<file path="config.mk">
export PLATFORM = asap7
export DESIGN_NAME = mux32_scan_ctrl
export DESIGN_NICKNAME = d
export VERILOG_FILES = /design/src/rtl/mux32_scan_ctrl.sv
export SDC_FILE = /design/constraint.sdc
export NUM_CORES = 1
export LEC_CHECK = 0
export ABC_CLOCK_PERIOD_IN_PS = 1240
export BUFFER_PORTS_ARGS = -buffer_cell BUFx2_ASAP7_75t_R
export CAP_MARGIN = 10
export CORE_ASPECT_RATIO = 0.9
export CORE_MARGIN = 2.5
export CORE_UTILIZATION = 60
export CORNER = WC
export DETAILED_ROUTE_END_ITERATION = 7
export GPL_ROUTABILITY_DRIVEN = 0
export PLACE_DENSITY = 0.84
export SLEW_MARGIN = 20
export SYNTH_ARGS = -nofsm -noshare
export SYNTH_HDL_FRONTEND = slang
export SYNTH_SLANG_ARGS = --single-unit
export TNS_END_PERCENT = 1
</file>
<file path="constraint.sdc">
# times in ps, capacitances in fF
create_clock -name clk -period 1240 [get_ports clk]
set_input_delay 124 -clock clk [delete_from_list [all_inputs] [get_ports clk]]
set_output_delay 124 -clock clk [all_outputs]
set_load 5 [all_outputs]
</file>
<file path="src/rtl/mux32_scan_ctrl.sv">
// Scan controller for an external 32:1 mux: walks the enabled channels in
// ascending order, lets each settle for dwell cycles, then captures mux_out.
module mux32_scan_ctrl #(
  parameter int DWELL_W = 4
) (
  input  logic               clk,
  input  logic               rst_n,
  input  logic               start,
  input  logic               abort,
  input  logic [31:0]        mask,
  input  logic [DWELL_W-1:0] dwell,
  input  logic               mux_out,
  output logic [4:0]         sel,
  output logic               busy,
  output logic               done,
  output logic [31:0]        sample_vec
);

  typedef enum logic [1:0] {
    IDLE = 2'd0,
    SCAN = 2'd1,
    DONE = 2'd2
  } state_t;

  state_t               state_q;
  logic [4:0]           sel_q;
  logic [DWELL_W-1:0]   cnt_q;
  logic [31:0]          mask_q;
  logic [DWELL_W-1:0]   dwell_q;
  logic                 busy_q;
  logic                 done_q;
  logic [31:0]          sampleVec_q;

  logic [4:0]           firstSel_d;
  logic [4:0]           nextSel_d;
  logic                 nextFound_d;

  // Lowest set bit of the live mask, and next set bit above sel in the latched mask.
  always_comb begin
    firstSel_d  = '0;
    nextSel_d   = '0;
    nextFound_d = 1'b0;
    for (int i = 31; i >= 0; i--) begin
      if (mask[i]) begin
        firstSel_d = 5'(i);
      end
      if (mask_q[i] && (i > int'(sel_q))) begin
        nextSel_d   = 5'(i);
        nextFound_d = 1'b1;
      end
    end
  end

  always_ff @(posedge clk or negedge rst_n) begin
    if (!rst_n) begin
      state_q     <= IDLE;
      sel_q       <= '0;
      cnt_q       <= '0;
      mask_q      <= '0;
      dwell_q     <= '0;
      busy_q      <= 1'b0;
      done_q      <= 1'b0;
      sampleVec_q <= '0;
    end else begin
      case (state_q)
        IDLE: begin
          done_q <= 1'b0;
          busy_q <= 1'b0;
          if (start) begin
            mask_q  <= mask;
            dwell_q <= dwell;
            if (mask != 32'd0) begin
              state_q <= SCAN;
              sel_q   <= firstSel_d;
              cnt_q   <= dwell;
              busy_q  <= 1'b1;
            end else begin
              state_q <= DONE;
              done_q  <= 1'b1;
            end
          end
        end
        SCAN: begin
          // Abort wins over the capture that would otherwise happen this edge.
          if (abort) begin
            state_q <= IDLE;
            busy_q  <= 1'b0;
          end else if (cnt_q != '0) begin
            cnt_q <= cnt_q - DWELL_W'(1);
          end else begin
            sampleVec_q[sel_q] <= mux_out;
            cnt_q              <= dwell_q;
            if (nextFound_d) begin
              sel_q <= nextSel_d;
            end else begin
              state_q <= DONE;
              busy_q  <= 1'b0;
              done_q  <= 1'b1;
            end
          end
        end
        DONE: begin
          state_q <= IDLE;
          done_q  <= 1'b0;
          busy_q  <= 1'b0;
        end
        default: begin
          state_q <= IDLE;
          busy_q  <= 1'b0;
          done_q  <= 1'b0;
        end
      endcase
    end
  end

  assign sel        = sel_q;
  assign busy       = busy_q;
  assign done       = done_q;
  assign sample_vec = sampleVec_q;

endmodule

</file>
# --- Word level (Yosys, flattened, before mapping) ---
# Index checks and enable logic that the tools add are counted.
# Widths: inputs -> output; s select.
classes:
  addsub: 1
  order_cmp: 33
  eq_ne: 9
  n_mux: 126
  bitwise_logic: 2
  n_reduce_logical: 43
ops:
  columns: ["op", "n"]
  rows:
  - ["$mux 5", 68]
  - ["$gt 5x5->1 const A", 16]
  - ["$mux 1", 42]
  - ["$gt 4x5->1 const A", 8]
  - ["$bwmux 32", 1]
  - ["$logic_and 1x1->1", 32]
  - ["$reduce_bool 32->1", 1]
  - ["$gt 3x5->1 const A", 4]
  - ["$mux 4", 4]
  - ["$ne 2x2->1 const B", 6]
  - ["$gt 2x5->1 const A", 2]
  - ["$mux 2", 5]
  - ["$pmux 5 s2", 1]
  - ["$reduce_and 3->1", 3]
  - ["$pmux 4 s2", 1]
  - ["$lt 5x6->1 const B", 1]
  - ["$ne 3x3->1 const B", 2]
  - ["$reduce_and 6->1", 1]
  - ["$demux 1 s5", 1]
  - ["$ge 5x1->1 const B", 1]
  - ["$gt 1x5->1 const A", 1]
  - ["$pmux 1 s2", 2]
  - ["$pmux 2 s2", 1]
  - ["$reduce_and 2->1", 2]
  - ["other kinds (7)", 8]
totals:
  regBits: 81
  input_bits: 41
  output_inout_bits: 39

# --- Logic depth before layout (Yosys ltp) ---
# Gate-level depths: netlist (run 1).
depth:
  ltp_word: 37
  mapped_depth: 12

# --- Least setup slack after synthesis (run 1) ---
# OpenSTA, ideal clock, no wires.
synth_path:
  path_type: "reg2reg"
  startpoint: "register sel_q[3] (netlist: sel[3])"
  endpoint: "register done_q (netlist: done)"
  setup_time_ps: 33.0
  t_arrival_ps: 544.5
  required_time_ps: 1207.0
  setup_slack_ps: 662.5
  stages_incl_launch_ff: 11
  period_less_slack_ps: 577.5
  cell_sequence: "DFFASRHQNx1 BUFx6f OR2x2 OA21x2 OR3x1 OR4x1 OR4x1 INVx2 AO21x1 AO32x1 BUFx3"
synth_via:
  elab_chain_len: 35
synth_rtl:
  columns: ["element", "line", "source"]
  rows:
  - ["start: declaration", "26", "logic [4:0] sel_q;"]
  - ["start signal: assignment", "74", "sel_q <= firstSel_d;"]
  - ["start signal: assignment", "94", "sel_q <= nextSel_d;"]
  - ["$gt 5x5->1", "47", "if (mask_q[i] && (i > int'(sel_q))) begin"]
  - ["$logic_and 1x1->1", "47", null]
  - ["$mux 1 (30 in series)", "47", null]
  - ["$mux 1 (*)", "47", null]
  - ["$ne 2x2->1 (no line) (*)", null, null]
  - ["$reduce_and 3->1 (no line) (*)", null, null]
  - ["end signal: assignment", "62", "done_q <= 1'b0;"]
  - ["end signal: assignment", "67", "done_q <= 1'b0;"]
  - ["end signal: assignment", "79", "done_q <= 1'b1;"]
  - ["end: declaration", "31", "logic done_q;"]
# Every way passes the cells marked *; elsewhere a longest branch is shown, timed or not.
# A chain may end at the register's enable or synchronous reset.

# --- Final worst setup path (run 1) ---
layout_path:
  startpoint: "register sel_q[1] (netlist: sel[1])"
  endpoint: "register state_q[1]"
layout_via:
  elab_chain_len: 35
layout_rtl:
  columns: ["element", "line", "source"]
  rows:
  - ["$gt 5x5->1", "47", null]
  - ["$logic_and 1x1->1", "47", null]
  - ["$mux 1 (30 in series)", "47", null]
  - ["$mux 1 (*)", "47", null]
  - ["$ne 3x3->1 (no line) (*)", null, null]
  - ["$reduce_and 3->1 (no line) (*)", null, null]
  - ["end signal: assignment", "56", "state_q <= IDLE;"]
  - ["end signal: assignment", "73", "state_q <= SCAN;"]
  - ["end signal: assignment", "78", "state_q <= DONE;"]
  - ["end: declaration", "25", "state_t state_q;"]
# Marks and branches as above.

==> parameters.txt, run 1 <==
Parameter                              Value

GRT
  Maximum number of pins on one net before global-route repair ... 73
  Vias in the first global route ... 5,298
  Total congestion overflow ... 0
  Wire length of the first global-routing pass ... 2660 µm
  Global-route usage over all layers ... 7.68%

Layout
  Final net count ... 790
  Area added between synthesis and finish ... 14.3%
  Antenna diode count ... 0
  Final standard cell count with taps included and fillers excluded ... 830
  Fraction of layout cells with a size suffix above 1 ... 23.9%

Detailed routing
  Uppermost routed layer ... M5
  Remaining number of nets flagged by the antenna check after routing ... 0
  Total wirelength of the detailed-routed design ... 1710 µm
  Initial DRC count ... 251
  Wire length on M2 ... 607 µm
  Routed wl M4 ... 240 µm
  Remaining routing DRC violations ... 0
  Total iterations of the first detailed-routing run ... 4
  Vias after detailed routing ... 5,922
  WL per Instance ... 2.06 µm
  Detailed-routed wire length on M3 ... 802 µm
  Routed via count divided by cell count ... 7.13

Timing
  Clock tree skew after final layout ... 5.91 ps
  Fin crit period ... 707 ps
  Total count of hold-check failures in the final report ... 0
  Total count of max-transition violations in the final report ... 0
  RSZ-0062 raised after global routing ... false
  F_max ... 1410 MHz
  Max-slew headroom ... 28.8%
  Post-route fraction of the period consumed by the critical path ... 57.0%
  Least-Margin Pin Slew ... 228 ps
  Crit path setup slack, layout ... 533 ps
  Final hold slack ... 52.2 ps
  Setup violation total in the final timing report ... 0
  Setup TNS Final ... 0 ps

Placed design
  Setup slack after placement ... 541 ps
  Hpwl dp ... 1330 µm
  Input/output buffers ... 79
  Number of placed instances with taps included ... 814

CTS
  Maximum number of buffers from clock root to sink ... 2
  Reg clk slew, reported paths ... 40 ps
  Resize count post-CTS ... 0
  Number of buffers created by CTS ... 9
  Count of hold-fix buffers inserted at cts ... 0
  Number of H-tree levels ... 3
  Master cell of the clock root buffer ... BUFx4_ASAP7_75t_R
  Total setup buffers inserted after CTS ... 0
  Number of clock sinks ... 80
  CTS tree ... done
  Clk Latency, worst-skew pair ... 98 ps

Yosys
  Syn_area_per_cell ... 0.127 µm²
  Share of flip-flops with an asynchronous set or reset after synthesis ... 100%
  Post-synthesis sequential area ratio ... 39.6%
  Fraction of post-synthesis cell area in the top cell type by area ... 39.6%
  Fraction of the mapped netlist area in compound gates ... 23.8%
  Netlist cell types ... 36
  Parity-gate share of the synthesized area counting xor and xnor cells ... 0%
  Post-synth top flop ... DFFASRHQNx1_ASAP7_75t_R
  Number of warnings printed during yosys synthesis ... 1
  Fraction of the mapped netlist area in adder cells ... 0%
  Post-Synthesis Cell Area ... 76.6 µm²
  Dominant combinational cell family by area after synthesis ... simple AND/OR/NAND/NOR gates
  Basic-gate share of the synthesized area counting and, or, nand and nor cells ... 28.6%
  Gate count after technology mapping ... 603
  Cell accounting for the most synthesized area ... DFFASRHQNx1_ASAP7_75t_R
  Cell types with the largest area share after synthesis ... DFFASRHQNx1_ASAP7_75t_R, AO21x1_ASAP7_75t_R, NOR2x1_ASAP7_75t_R
  Number of synthesized register bits ... 80

Floorplan
  Starting utilization of the core area ... 63.2%
  Die area ... 266 µm²
  Vertical extent of the die ... 15.7 µm
  Horizontal die dimension ... 16.9 µm
  Ports ... 80
  Area inside the core boundary ... 121 µm²
  Number of standard-cell rows in the floorplan ... 38

Worst setup path
  Biggest fanout along the worst timing path ... 15
  Critical path launch point type ... flip-flop
  Required @ worst endpoint ... 1315 ps
  Arrival time at the worst endpoint ... 782 ps
  Worst Path Class, Setup ... flip-flop to flip-flop
  Kind of capture point of the worst setup path ... flip-flop

Flow run
  Number of max-cap violations ... 0

Power
  Peak supply drop ... 973 µV
  Leakage power ... 833 nW
  Total power density per cell area ... 3170 mW/mm²
  Overall power consumption ... 0.000278 W

Run status
  Status ... finished, final reports clean

Hold path
  Worst min path class ... primary input to asynchronous set/reset pin
power by group:
part | leakage, nW | switching [W] | internal (W) | total, W
registers | 197 | 0.0000172 | 0.0000733 | 0.0000907
logic | 606 | 0.0000857 | 0.0000619 | 0.000148
clock network | 30.2 | 0.0000222 | 0.0000168 | 0.0000390
Yosys cell counts (3+ instances only):
cell type and number:
OR3x1_ASAP7_75t_R 30, BUFx6f_ASAP7_75t_R 5, OR2x2_ASAP7_75t_R 12, AND3x1_ASAP7_75t_R 36
OAI21x1_ASAP7_75t_R 10, OR4x1_ASAP7_75t_R 10, AO221x1_ASAP7_75t_R 4, BUFx2_ASAP7_75t_R 18
NAND2x1_ASAP7_75t_R 34, AOI21x1_ASAP7_75t_R 15, INVx2_ASAP7_75t_R 5, AND2x2_ASAP7_75t_R 25
INVx1_ASAP7_75t_R 73, AO21x1_ASAP7_75t_R 94, BUFx3_ASAP7_75t_R 3, DFFASRHQNx1_ASAP7_75t_R 80
AO32x1_ASAP7_75t_R 4, OA211x2_ASAP7_75t_R 9, AOI211x1_ASAP7_75t_R 5, NOR2x1_ASAP7_75t_R 85
AND4x1_ASAP7_75t_R 5, OA21x2_ASAP7_75t_R 21
cells by family after synthesis:
family / count (synthesis)
AND/OR/NAND/NOR: 244
flip-flops: 80
buffers and inverters: 105
other: 1
AO/OA/AOI/OAI: 173
state kept, by name (all words and copies together) (netlist names):
signal / count
state_q: 2
cnt_q: 4
sample_vec: 32
dwell_q: 4
busy: 1
mask_q: 31
done: 1
sel: 5
placed cells by master, fill, tap and decap left out, drive strengths merged:
cell	synthesis	final
OAI22	2	2
AND4	5	5
AO22	1	1
INV	78	83
AND3	36	36
AO31	2	2
DFFASRHQN	80	80
AOI211	5	5
AO221	4	4
OAI21	10	10
OA31	1	1
BUF	27	94
NOR3	2	2
AO32	4	4
OA211	9	9
AND2	26	26
TIEHI	1	80
OR2	12	12
NAND3	1	1
NOR2	86	86
AO211	2	2
OA21	21	21
AOI21	15	15
OR5	2	2
OA22	2	2
AOI22	1	1
OR4	10	10
AO21	94	94
NAND2	34	34
OR3	30	30
area by class of cell:
type / instances / area, µm²
clock inverter: 5 / 0.467
tap: 76 / 2.22
fill: 641 / 33.7
inverter: 78 / 3.48
timing repair buffer: 83 / 6.11
tie: 80 / 3.50
sequential: 80 / 30.3
multi-input combinational: 417 / 40.2
clock buffer: 11 / 1.30
routing by layer:
| metal | track usage (%) | up-vias |
|---|---|---|
| M7 | 0 | - |
| M6 | 0 | 0 |
| M5 | 2.06 | 0 |
| M4 | 3.83 | 53 |
| M3 | 14.8 | 435 |
| M2 | 16.9 | 3197 |
| M1 | - | 2237 |
final timing paths:
path | depth (start not counted) | start | end | slack, ps
max | 9 | sel[1] | state_q[1] | 533
min | 1 | rst_n | sample_vec[4] | 52
max reg2reg | 9 | sel[1] | state_q[1] | 533
min reg2reg | 1 | busy | busy | 85
max in group asynchronous | 2 | rst_n | mask_q[21] | 969
min in group clk | 2 | mask[23] | mask_q[23] | 55
critical path, stage by stage (launching register included):
cell and delay (ps):
DFFASRHQNx1_ASAP7_75t_R 173, NOR2x1_ASAP7_75t_R 129, AOI211x1_ASAP7_75t_R 84, OR4x1_ASAP7_75t_R 76, NOR2x1_ASAP7_75t_R 33, NAND2x1_ASAP7_75t_R 24, OR4x1_ASAP7_75t_R 69, OR3x1_ASAP7_75t_R 48
INVx1_ASAP7_75t_R 13, OA21x2_ASAP7_75t_R 30
through the flow:
stage               util, %  cell area [µm²]
detailed placement     70.8             85.9
global placement       70.8             85.9
global route           72.2             87.6
CTS                    72.2             87.6
finish                 72.2             87.6
floorplan                 -             80.1
No activity file was read; power rests on OpenSTA's default activity.
==> run 2: changes to the inputs <==
- ABC_AREA: unset -> 1
- ABC_CLOCK_PERIOD_IN_PS: 1240 -> 725
- CORE_UTILIZATION: 60 -> 59
- PLACE_DENSITY: 0.84 -> 0.83
- clock period: 1240 -> 725 ps (I/O delays scaled with it)
==> run 2 against run 1 <==
Sequential share of layout area increased by 0.087 points; register-to-register slack got worse by 510 ps; setup slack worse by 510 ps; combinational power grew 67%; critical path type unchanged; final cell count up 3.3%; synthesized cell count rose by 1.2%.
==> parameters.txt, run 2 <==
Parameter                              Value

Run status
  Status ... finished, final reports clean

Timing
  Setup violation total in the final timing report ... 0 (unchanged)
  F_max ... 1420 MHz (+0.17%)
  Least-Margin Pin Slew ... 248 ps (+19.9 ps)
  Total count of hold-check failures in the final report ... 0 (unchanged)
  RSZ-0062 raised after global routing ... false
  Post-route fraction of the period consumed by the critical path ... 97.4% (+40 points)
  Fin crit period ... 706 ps (-1.24 ps)
  Clock tree skew after final layout ... 6.40 ps (+0.483 ps)
  Total count of max-transition violations in the final report ... 0 (unchanged)
  Final hold slack ... 8.04 ps (-44.1 ps)
  Crit path setup slack, layout ... 19.1 ps (-514 ps)
  Max-slew headroom ... 22.6% (-6.2 points)
  Setup TNS Final ... 0 ps (unchanged)

Placed design
  Hpwl dp ... 1330 µm (about the same)
  Input/output buffers ... 79 (unchanged)
  Placed instance area ... 85.1 µm² (-0.93%)
  Setup slack after placement ... 22.1 ps (-519 ps)

Worst setup path
  Critical path launch point type ... flip-flop
  Length in cells of the worst reg-to-reg path ... 13 (+4)
  Kind of capture point of the worst setup path ... flip-flop
  Crit-path max cell delay ... 143 ps (-29 ps)
  Cell at the slowest stage of the critical path ... DFFASRHQNx1_ASAP7_75t_R
  Worst flop-to-flop path endpoint ... sel[2]
  Arrival time at the worst endpoint ... 777 ps (-5 ps)
  Worst R2R Setup Slack ... 19 ps (-514 ps)
  Biggest fanout along the worst timing path ... 9 (-6)
  Critical Path Most Common Cell ... OR3x1_ASAP7_75t_R
  Required @ worst endpoint ... 796 ps (-518 ps)
  Worst Path Class, Setup ... flip-flop to flip-flop
  Series of cell instances along the critical path ... INVx8, AND3x2, AND2x2, OR3x1, NAND2x1, OR3x1, NOR2x1, AND2x2, AND4x2, OR3x1, AO21x1, AND2x4, AO21x2
  Worst reg2reg startpoint ... sel[4]

Power
  Switching Power ... 0.000201 W (+61%)
  Switching power as a share of total power ... 42.7% (-2.3 points)
  Logic pwr share ... 52.6% (-0.7 points)
  Peak supply drop ... 1760 µV (+81%)
  Overall power consumption ... 0.000470 W (+69%)
  Cell internal pwr ... 0.000268 W (+77%)
  Portion of total power attributed to sequential cells ... 33.8% (+1.2 points)
  Leakage power ... 858 nW (+3.0%)
  Total power density per cell area ... 5380 mW/mm² (+70%)
  Clock group share of total power ... 13.6% (-0.5 points)

Layout
  Final net count ... 818 (+3.5%)
  Commonest non-fill, non-tap cells in the layout ... NOR2x1_ASAP7_75t_R, INVx1_ASAP7_75t_R, BUFx2_ASAP7_75t_R
  Post-route cell area ... 87.4 µm² (-0.25%)
  Leading cell type in the layout, fill and taps excluded ... NOR2x1_ASAP7_75t_R
  Area added between synthesis and finish ... 17.0%
  Max reg flops ... 32 (unchanged)
  Antenna diode count ... 0 (unchanged)
  Fraction of layout cells with a size suffix above 1 ... 21.8% (-2.1 points)

Floorplan
  Vertical extent of the die ... 15.7 µm (-0.31%)
  Ports ... 80 (unchanged)
  Area inside the core boundary ... 121 µm² (-0.46%)
  Die area ... 264 µm² (-0.62%)
  Starting utilization of the core area ... 61.8% (-1.3 points)
  Number of standard-cell rows in the floorplan ... 38 (unchanged)
  Horizontal die dimension ... 16.9 µm (-0.31%)

Detailed routing
  WL per Instance ... 1.89 µm (-8.0%)
  Vias after detailed routing ... 5,641 (-4.7%)
  Remaining routing DRC violations ... 0 (unchanged)
  Total wirelength of the detailed-routed design ... 1620 µm (-5.0%)
  Remaining number of nets flagged by the antenna check after routing ... 0 (unchanged)
  Initial DRC count ... 180 (-28%)
  Routed via count divided by cell count ... 6.58 (-7.7%)
  Total iterations of the first detailed-routing run ... 4 (unchanged)

CTS
  Number of buffers created by CTS ... 9 (unchanged)
  Reg clk slew, reported paths ... 35 ps (-5 ps)
  CTS tree ... done
  Clk Latency, worst-skew pair ... 95 ps (-3 ps)
  Number of H-tree levels ... 3 (unchanged)
  Resize count post-CTS ... 0 (unchanged)
  Maximum number of buffers from clock root to sink ... 2 (unchanged)
  Number of clock sinks ... 80 (unchanged)
  Master cell of the clock root buffer ... BUFx4_ASAP7_75t_R

Yosys
  Gate count after technology mapping ... 610 (+1.2%)
  Cell accounting for the most synthesized area ... DFFASRHQNx1_ASAP7_75t_R
  Syn_area_per_cell ... 0.122 µm² (-3.7%)
  Post-Synthesis Cell Area ... 74.7 µm² (-2.5%)
  Post-synth top flop ... DFFASRHQNx1_ASAP7_75t_R
  Number of synthesized register bits ... 80 (unchanged)
  Number of warnings printed during yosys synthesis ... 1 (unchanged)
  Cell types with the largest area share after synthesis ... DFFASRHQNx1_ASAP7_75t_R, NOR2x1_ASAP7_75t_R, AO21x1_ASAP7_75t_R
  Fraction of post-synthesis cell area in the top cell type by area ... 40.6% (+1.0 points)
  Commonest cells in the synthesized netlist ... INVx1_ASAP7_75t_R, NOR2x1_ASAP7_75t_R, AO21x1_ASAP7_75t_R
  Netlist cell types ... 38 (+5.6%)
  Share of flip-flops with an asynchronous set or reset after synthesis ... 100% (unchanged)
  Post-synthesis sequential area ratio ... 40.6% (+1.0 points)

Hold path
  Startpoint of the lowest-slack hold path ... dwell[0]
  Endpoint with the worst hold slack ... dwell_q[0]
  Number of cells on the worst hold path ... 2
  Worst min path class ... primary input to flip-flop

GRT
  Global-route usage over all layers ... 7.47% (-0.21 points)
  Wire length of the first global-routing pass ... 2570 µm (-3.3%)
  Total congestion overflow ... 0 (unchanged)
  Vias in the first global route ... 5,101 (-3.7%)
  Maximum number of pins on one net before global-route repair ... 73 (unchanged)

Flow run
  Number of max-cap violations ... 0 (unchanged)
## run 2: cell count changes in the layout (fill, tap and decap cells not counted), moves of 8 or more
cell	change
AOI21x1_ASAP7_75t_R	+8
BUFx2_ASAP7_75t_R	+12
INVx1_ASAP7_75t_R	+32
NOR2x1_ASAP7_75t_R	+21
OA21x2_ASAP7_75t_R	-13
OAI21x1_ASAP7_75t_R	+15
## run 2: worst max path at each step
stage | startpoint | endpoint | depth (start not counted)
after floorplan | sel[4] | sel[0] | 17
after global placement | sel[1] | sel[0] | 13
after detailed placement | sel[1] | sel[0] | 13
after CTS | sel[1] | sel[0] | 13
after global routing | sel[4] | sel[2] | 12
final | sel[4] | sel[2] | 13
## run 2: final cells by class
cell class                      instances  area (µm²)
Timing Repair Buffer                   96        7.14
Sequential cell                        80        30.3
Multi-Input combinational cell        398        37.4
Inverter                              112        5.16
Clock buffer                           13        1.55
Fill cell                             648        33.4
Tap cell                               76        2.22
Tie cell                               80        3.50
Clock inverter                          2       0.146
## run 2: metal layers
metal / GRT usage [%] / up-vias / wire [µm]
M4: 3.86 / 48 / 235
M6: 0 / 0 / 0
M2: 17.2 / 2998 / 579
M3: 13.8 / 390 / 752
M7: 0 / - / 0
M5: 1.81 / 0 / 53
M1: - / 2205 / -
## run 2: timing repair
item | in CTS | in global routing
setup endpoints to repair | 0 | 1
setup buffers | 0 | 2
endpoints found under the hold margin | 4 | 5
hold buffers | 1 | 5
## run 2: logic make-up (layout without fill, tap and decap cells)
group / count (synthesis) / in the layout / share of synthesized area (%)
AO/OA/AOI/OAI: 161 / 161 / 21.6
buffers and inverters: 131 / 223 / 9.31
flip-flops: 80 / 80 / 40.6
other: 1 / 80 / 0.0586
AND/OR/NAND/NOR: 237 / 237 / 28.4
## run 2: power by group through the flow
| stage | clock (W) | sequential, W | combinational (W) |
|---|---|---|---|
| floorplan | 0 | 0.000154 | 0.000214 |
| global placement | 0 | 0.000163 | 0.000237 |
| detailed placement | 0 | 0.000163 | 0.000240 |
| CTS | 0.0000646 | 0.000161 | 0.000242 |
| global route | 0.0000680 | 0.000161 | 0.000259 |
| finish | 0.0000639 | 0.000159 | 0.000247 |
## run 2: through the flow
step,utilization (%),cells
2_1_floorplan,-,689
3_3_place_gp,70.4,834
3_5_place_dp,70.4,834
4_1_cts,71.9,850
5_1_grt,72.4,857
6_report,72.4,857
## run 2: worst max-delay path: cells and delay by family, from the launching register on
kind,cells,cell delay [ps]
compound gates,2,97
buf+inv,1,30
flops,1,143
simple gates,10,409
==> run 3: changes to the inputs <==
- CORE_MARGIN: 2.5 -> unset
==> run 3 against run 2 <==
Largest cell class unchanged; die area shrank 34%; clock power grew 20%; sequential power barely moved; largest power group unchanged; combinational power hardly changed.
==> parameters.txt, run 3 (synthesis results as in run 2) <==
Parameter                              Value

Detailed routing
  Total wirelength of the detailed-routed design ... 1550 µm (-4.6%)
  Initial DRC count ... 154 (-14%)
  WL per Instance ... 1.81 µm (-4.5%)
  Remaining routing DRC violations ... 0 (unchanged)
  Routed via count divided by cell count ... 6.68 (+1.4%)
  Vias after detailed routing ... 5,716 (+1.3%)
  Total iterations of the first detailed-routing run ... 3 (-1)
  Remaining number of nets flagged by the antenna check after routing ... 0 (unchanged)

Floorplan
  Horizontal die dimension ... 13.9 µm (-18%)
  Area inside the core boundary ... 125 µm² (+3.1%)
  Starting utilization of the core area ... 60.0% (-1.9 points)
  Ports ... 80 (unchanged)
  Vertical extent of the die ... 12.7 µm (-19%)
  Number of standard-cell rows in the floorplan ... 39 (+2.6%)
  Die area ... 176 µm² (-34%)

Worst setup path
  Required @ worst endpoint ... 796 ps (about the same)
  Crit-path leading delay family ... simple AND/OR/NAND/NOR gates
  Biggest fanout along the worst timing path ... 8 (-1)
  Kind of capture point of the worst setup path ... flip-flop
  Crit-path max cell delay ... 147 ps (+4 ps)
  Critical path launch point type ... flip-flop
  Worst Path Class, Setup ... flip-flop to flip-flop
  Length in cells of the worst reg-to-reg path ... 13 (unchanged)
  Worst flop-to-flop path endpoint ... sel[3]
  Worst R2R Setup Slack ... 15 ps (-5 ps)
  Arrival time at the worst endpoint ... 781 ps (+4 ps)
  Worst Path Buf+Inv ... 1 (unchanged)
  Series of cell instances along the critical path ... INVx4, AND3x2, AND2x2, OR3x1, NAND2x1, OR3x1, NOR2x1, AND2x2, AND4x2, OR3x1, AO21x1, AND2x4, AO21x2
  Critical Path Most Common Cell ... OR3x1_ASAP7_75t_R
  Worst reg2reg startpoint ... sel[2]
  Cell at the slowest stage of the critical path ... DFFASRHQNx1_ASAP7_75t_R

Placed design
  Number of placed instances with taps included ... 836 (+0.24%)
  Input/output buffers ... 79 (unchanged)
  Hpwl dp ... 1240 µm (-6.8%)

Layout
  Max reg flops ... 32 (unchanged)
  Final standard cell count with taps included and fillers excluded ... 856 (-0.12%)
  Commonest non-fill, non-tap cells in the layout ... NOR2x1_ASAP7_75t_R, INVx1_ASAP7_75t_R, AO21x1_ASAP7_75t_R
  Leading cell type in the layout, fill and taps excluded ... NOR2x1_ASAP7_75t_R
  Area added between synthesis and finish ... 18.0%
  Final net count ... 814 (-0.49%)
  Fraction of layout cells with a size suffix above 1 ... 21.5% (-0.30 points)
  Antenna diode count ... 0 (unchanged)

Hold path
  Worst min path class ... primary input to asynchronous set/reset pin

Power
  Clock group share of total power ... 15.7% (+2.1 points)
  Switching Power ... 0.000204 W (+1.4%)
  Switching power as a share of total power ... 41.8% (-0.90 points)
  Cell internal pwr ... 0.000283 W (+5.2%)
  Peak supply drop ... 1980 µV (+13%)
  Total power density per cell area ... 5520 mW/mm² (+2.7%)
  Logic pwr share ... 51.4% (-1.2 points)
  Portion of total power attributed to sequential cells ... 32.9% (-0.9 points)
  Leakage power ... 885 nW (+3.1%)

CTS
  Master cell of the clock root buffer ... BUFx4_ASAP7_75t_R
  Number of buffers created by CTS ... 9 (unchanged)
  Maximum number of buffers from clock root to sink ... 2 (unchanged)
  Resize count post-CTS ... 0 (unchanged)
  Number of clock sinks ... 80 (unchanged)
  Number of H-tree levels ... 3 (unchanged)
  CTS tree ... done
  Clk Latency, worst-skew pair ... 94 ps (about the same)
  Reg clk slew, reported paths ... 36 ps (about the same)

GRT
  Vias in the first global route ... 5,275 (+3.4%)
  Total congestion overflow ... 0 (unchanged)
  Maximum number of pins on one net before global-route repair ... 73 (unchanged)
  Wire length of the first global-routing pass ... 2550 µm (-0.82%)
  Global-route usage over all layers ... 11.1% (+3.6 points)

Timing
  Least-Margin Pin Slew ... 211 ps (-37.0 ps)
  Setup violation total in the final timing report ... 0 (unchanged)
  Total count of hold-check failures in the final report ... 0 (unchanged)
  Max-slew headroom ... 34.2% (+12 points)
  Setup TNS Final ... 0 ps (unchanged)
  Final hold slack ... 5.58 ps (-2.45 ps)
  Post-route fraction of the period consumed by the critical path ... 98.0% (+0.63 points)
  Clock tree skew after final layout ... 6.32 ps (-0.0727 ps)
  RSZ-0062 raised after global routing ... false
  F_max ... 1410 MHz (-0.64%)
  Fin crit period ... 710 ps (+4.55 ps)
  Total count of max-transition violations in the final report ... 0 (unchanged)

Flow run
  Number of max-cap violations ... 0 (unchanged)

Run status
  Status ... finished, final reports clean
[run 3: changes by cell type in the layout (fill, tap and decap cells not counted)]
cell                 change
BUFx10_ASAP7_75t_R       +2
BUFx2_ASAP7_75t_R        -8
BUFx3_ASAP7_75t_R        +1
INVx3_ASAP7_75t_R        -2
BUFx5_ASAP7_75t_R        +1
BUFx16f_ASAP7_75t_R      +2
BUFx8_ASAP7_75t_R        +1
[run 3: timing repair]
action | CTS | global route
hold endpoints to repair | 0 | 1
hold buffers | 0 | 1
setup buffers | 0 | 1
endpoints found under the setup margin | 0 | 1
[run 3: worst max-delay path by stage]
stage                     depth (start not counted)  slack [ps]   start  endpoint
after floorplan                                  17          84  sel[4]    sel[0]
after global placement                           15          45  sel[1]    sel[0]
after detailed placement                         13          26  sel[2]    sel[2]
after CTS                                        13          23  sel[2]    sel[2]
after global routing                             13         0.7  sel[2]    sel[3]
final                                            13          15  sel[2]    sel[3]
[run 3: layout make-up]
cell class,count,area (µm²)
Multi-Input combinational cell,398,37.4
Fill cell,675,36.4
Tap cell,78,2.27
Sequential cell,80,30.3
Clock buffer,16,2.13
Timing Repair Buffer,92,7.41
Inverter,112,5.16
Tie cell,80,3.50
[run 3: power groups by stage]
stage	Combinational, W	Sequential, W	Clock (W)
final	0.000250	0.000160	0.0000765
after global routing	0.000263	0.000162	0.0000803
after CTS	0.000242	0.000161	0.0000768
after detailed placement	0.000241	0.000164	0
after global placement	0.000237	0.000163	0
after floorplan	0.000214	0.000154	0
[run 3: metal layers]
| metal | GRT usage (%) | up-vias | wire length [µm] |
|---|---|---|---|
| M1 | - | 2198 | - |
| M4 | 3.06 | 51 | 199 |
| M2 | 26.8 | 3012 | 559 |
| M5 | 3.49 | 2 | 48 |
| M6 | 0 | 0 | 0 |
| M7 | 0 | - | 0 |
| M3 | 21.4 | 453 | 739 |
[run 3: through the flow]
stage	setup WS, ps	util, %	instance area [µm²]	total power (W)
2_1_floorplan	84.5	-	78.1	0.000367
3_3_place_gp	45.2	68.4	85.2	0.000401
3_5_place_dp	26.4	68.4	85.2	0.000405
4_1_cts	23.0	70.1	87.3	0.000480
5_1_grt	0.702	70.8	88.2	0.000505
6_report	14.5	70.8	88.2	0.000487
[run 3: worst reg2reg max path, delay by kind of cell, from the launching register on]
kind	cells	stage delay [ps]
and+or+nand+nor	10	404
DFF	1	147
AOI/OAI and AO/OA	2	98
buffers and inverters	1	39
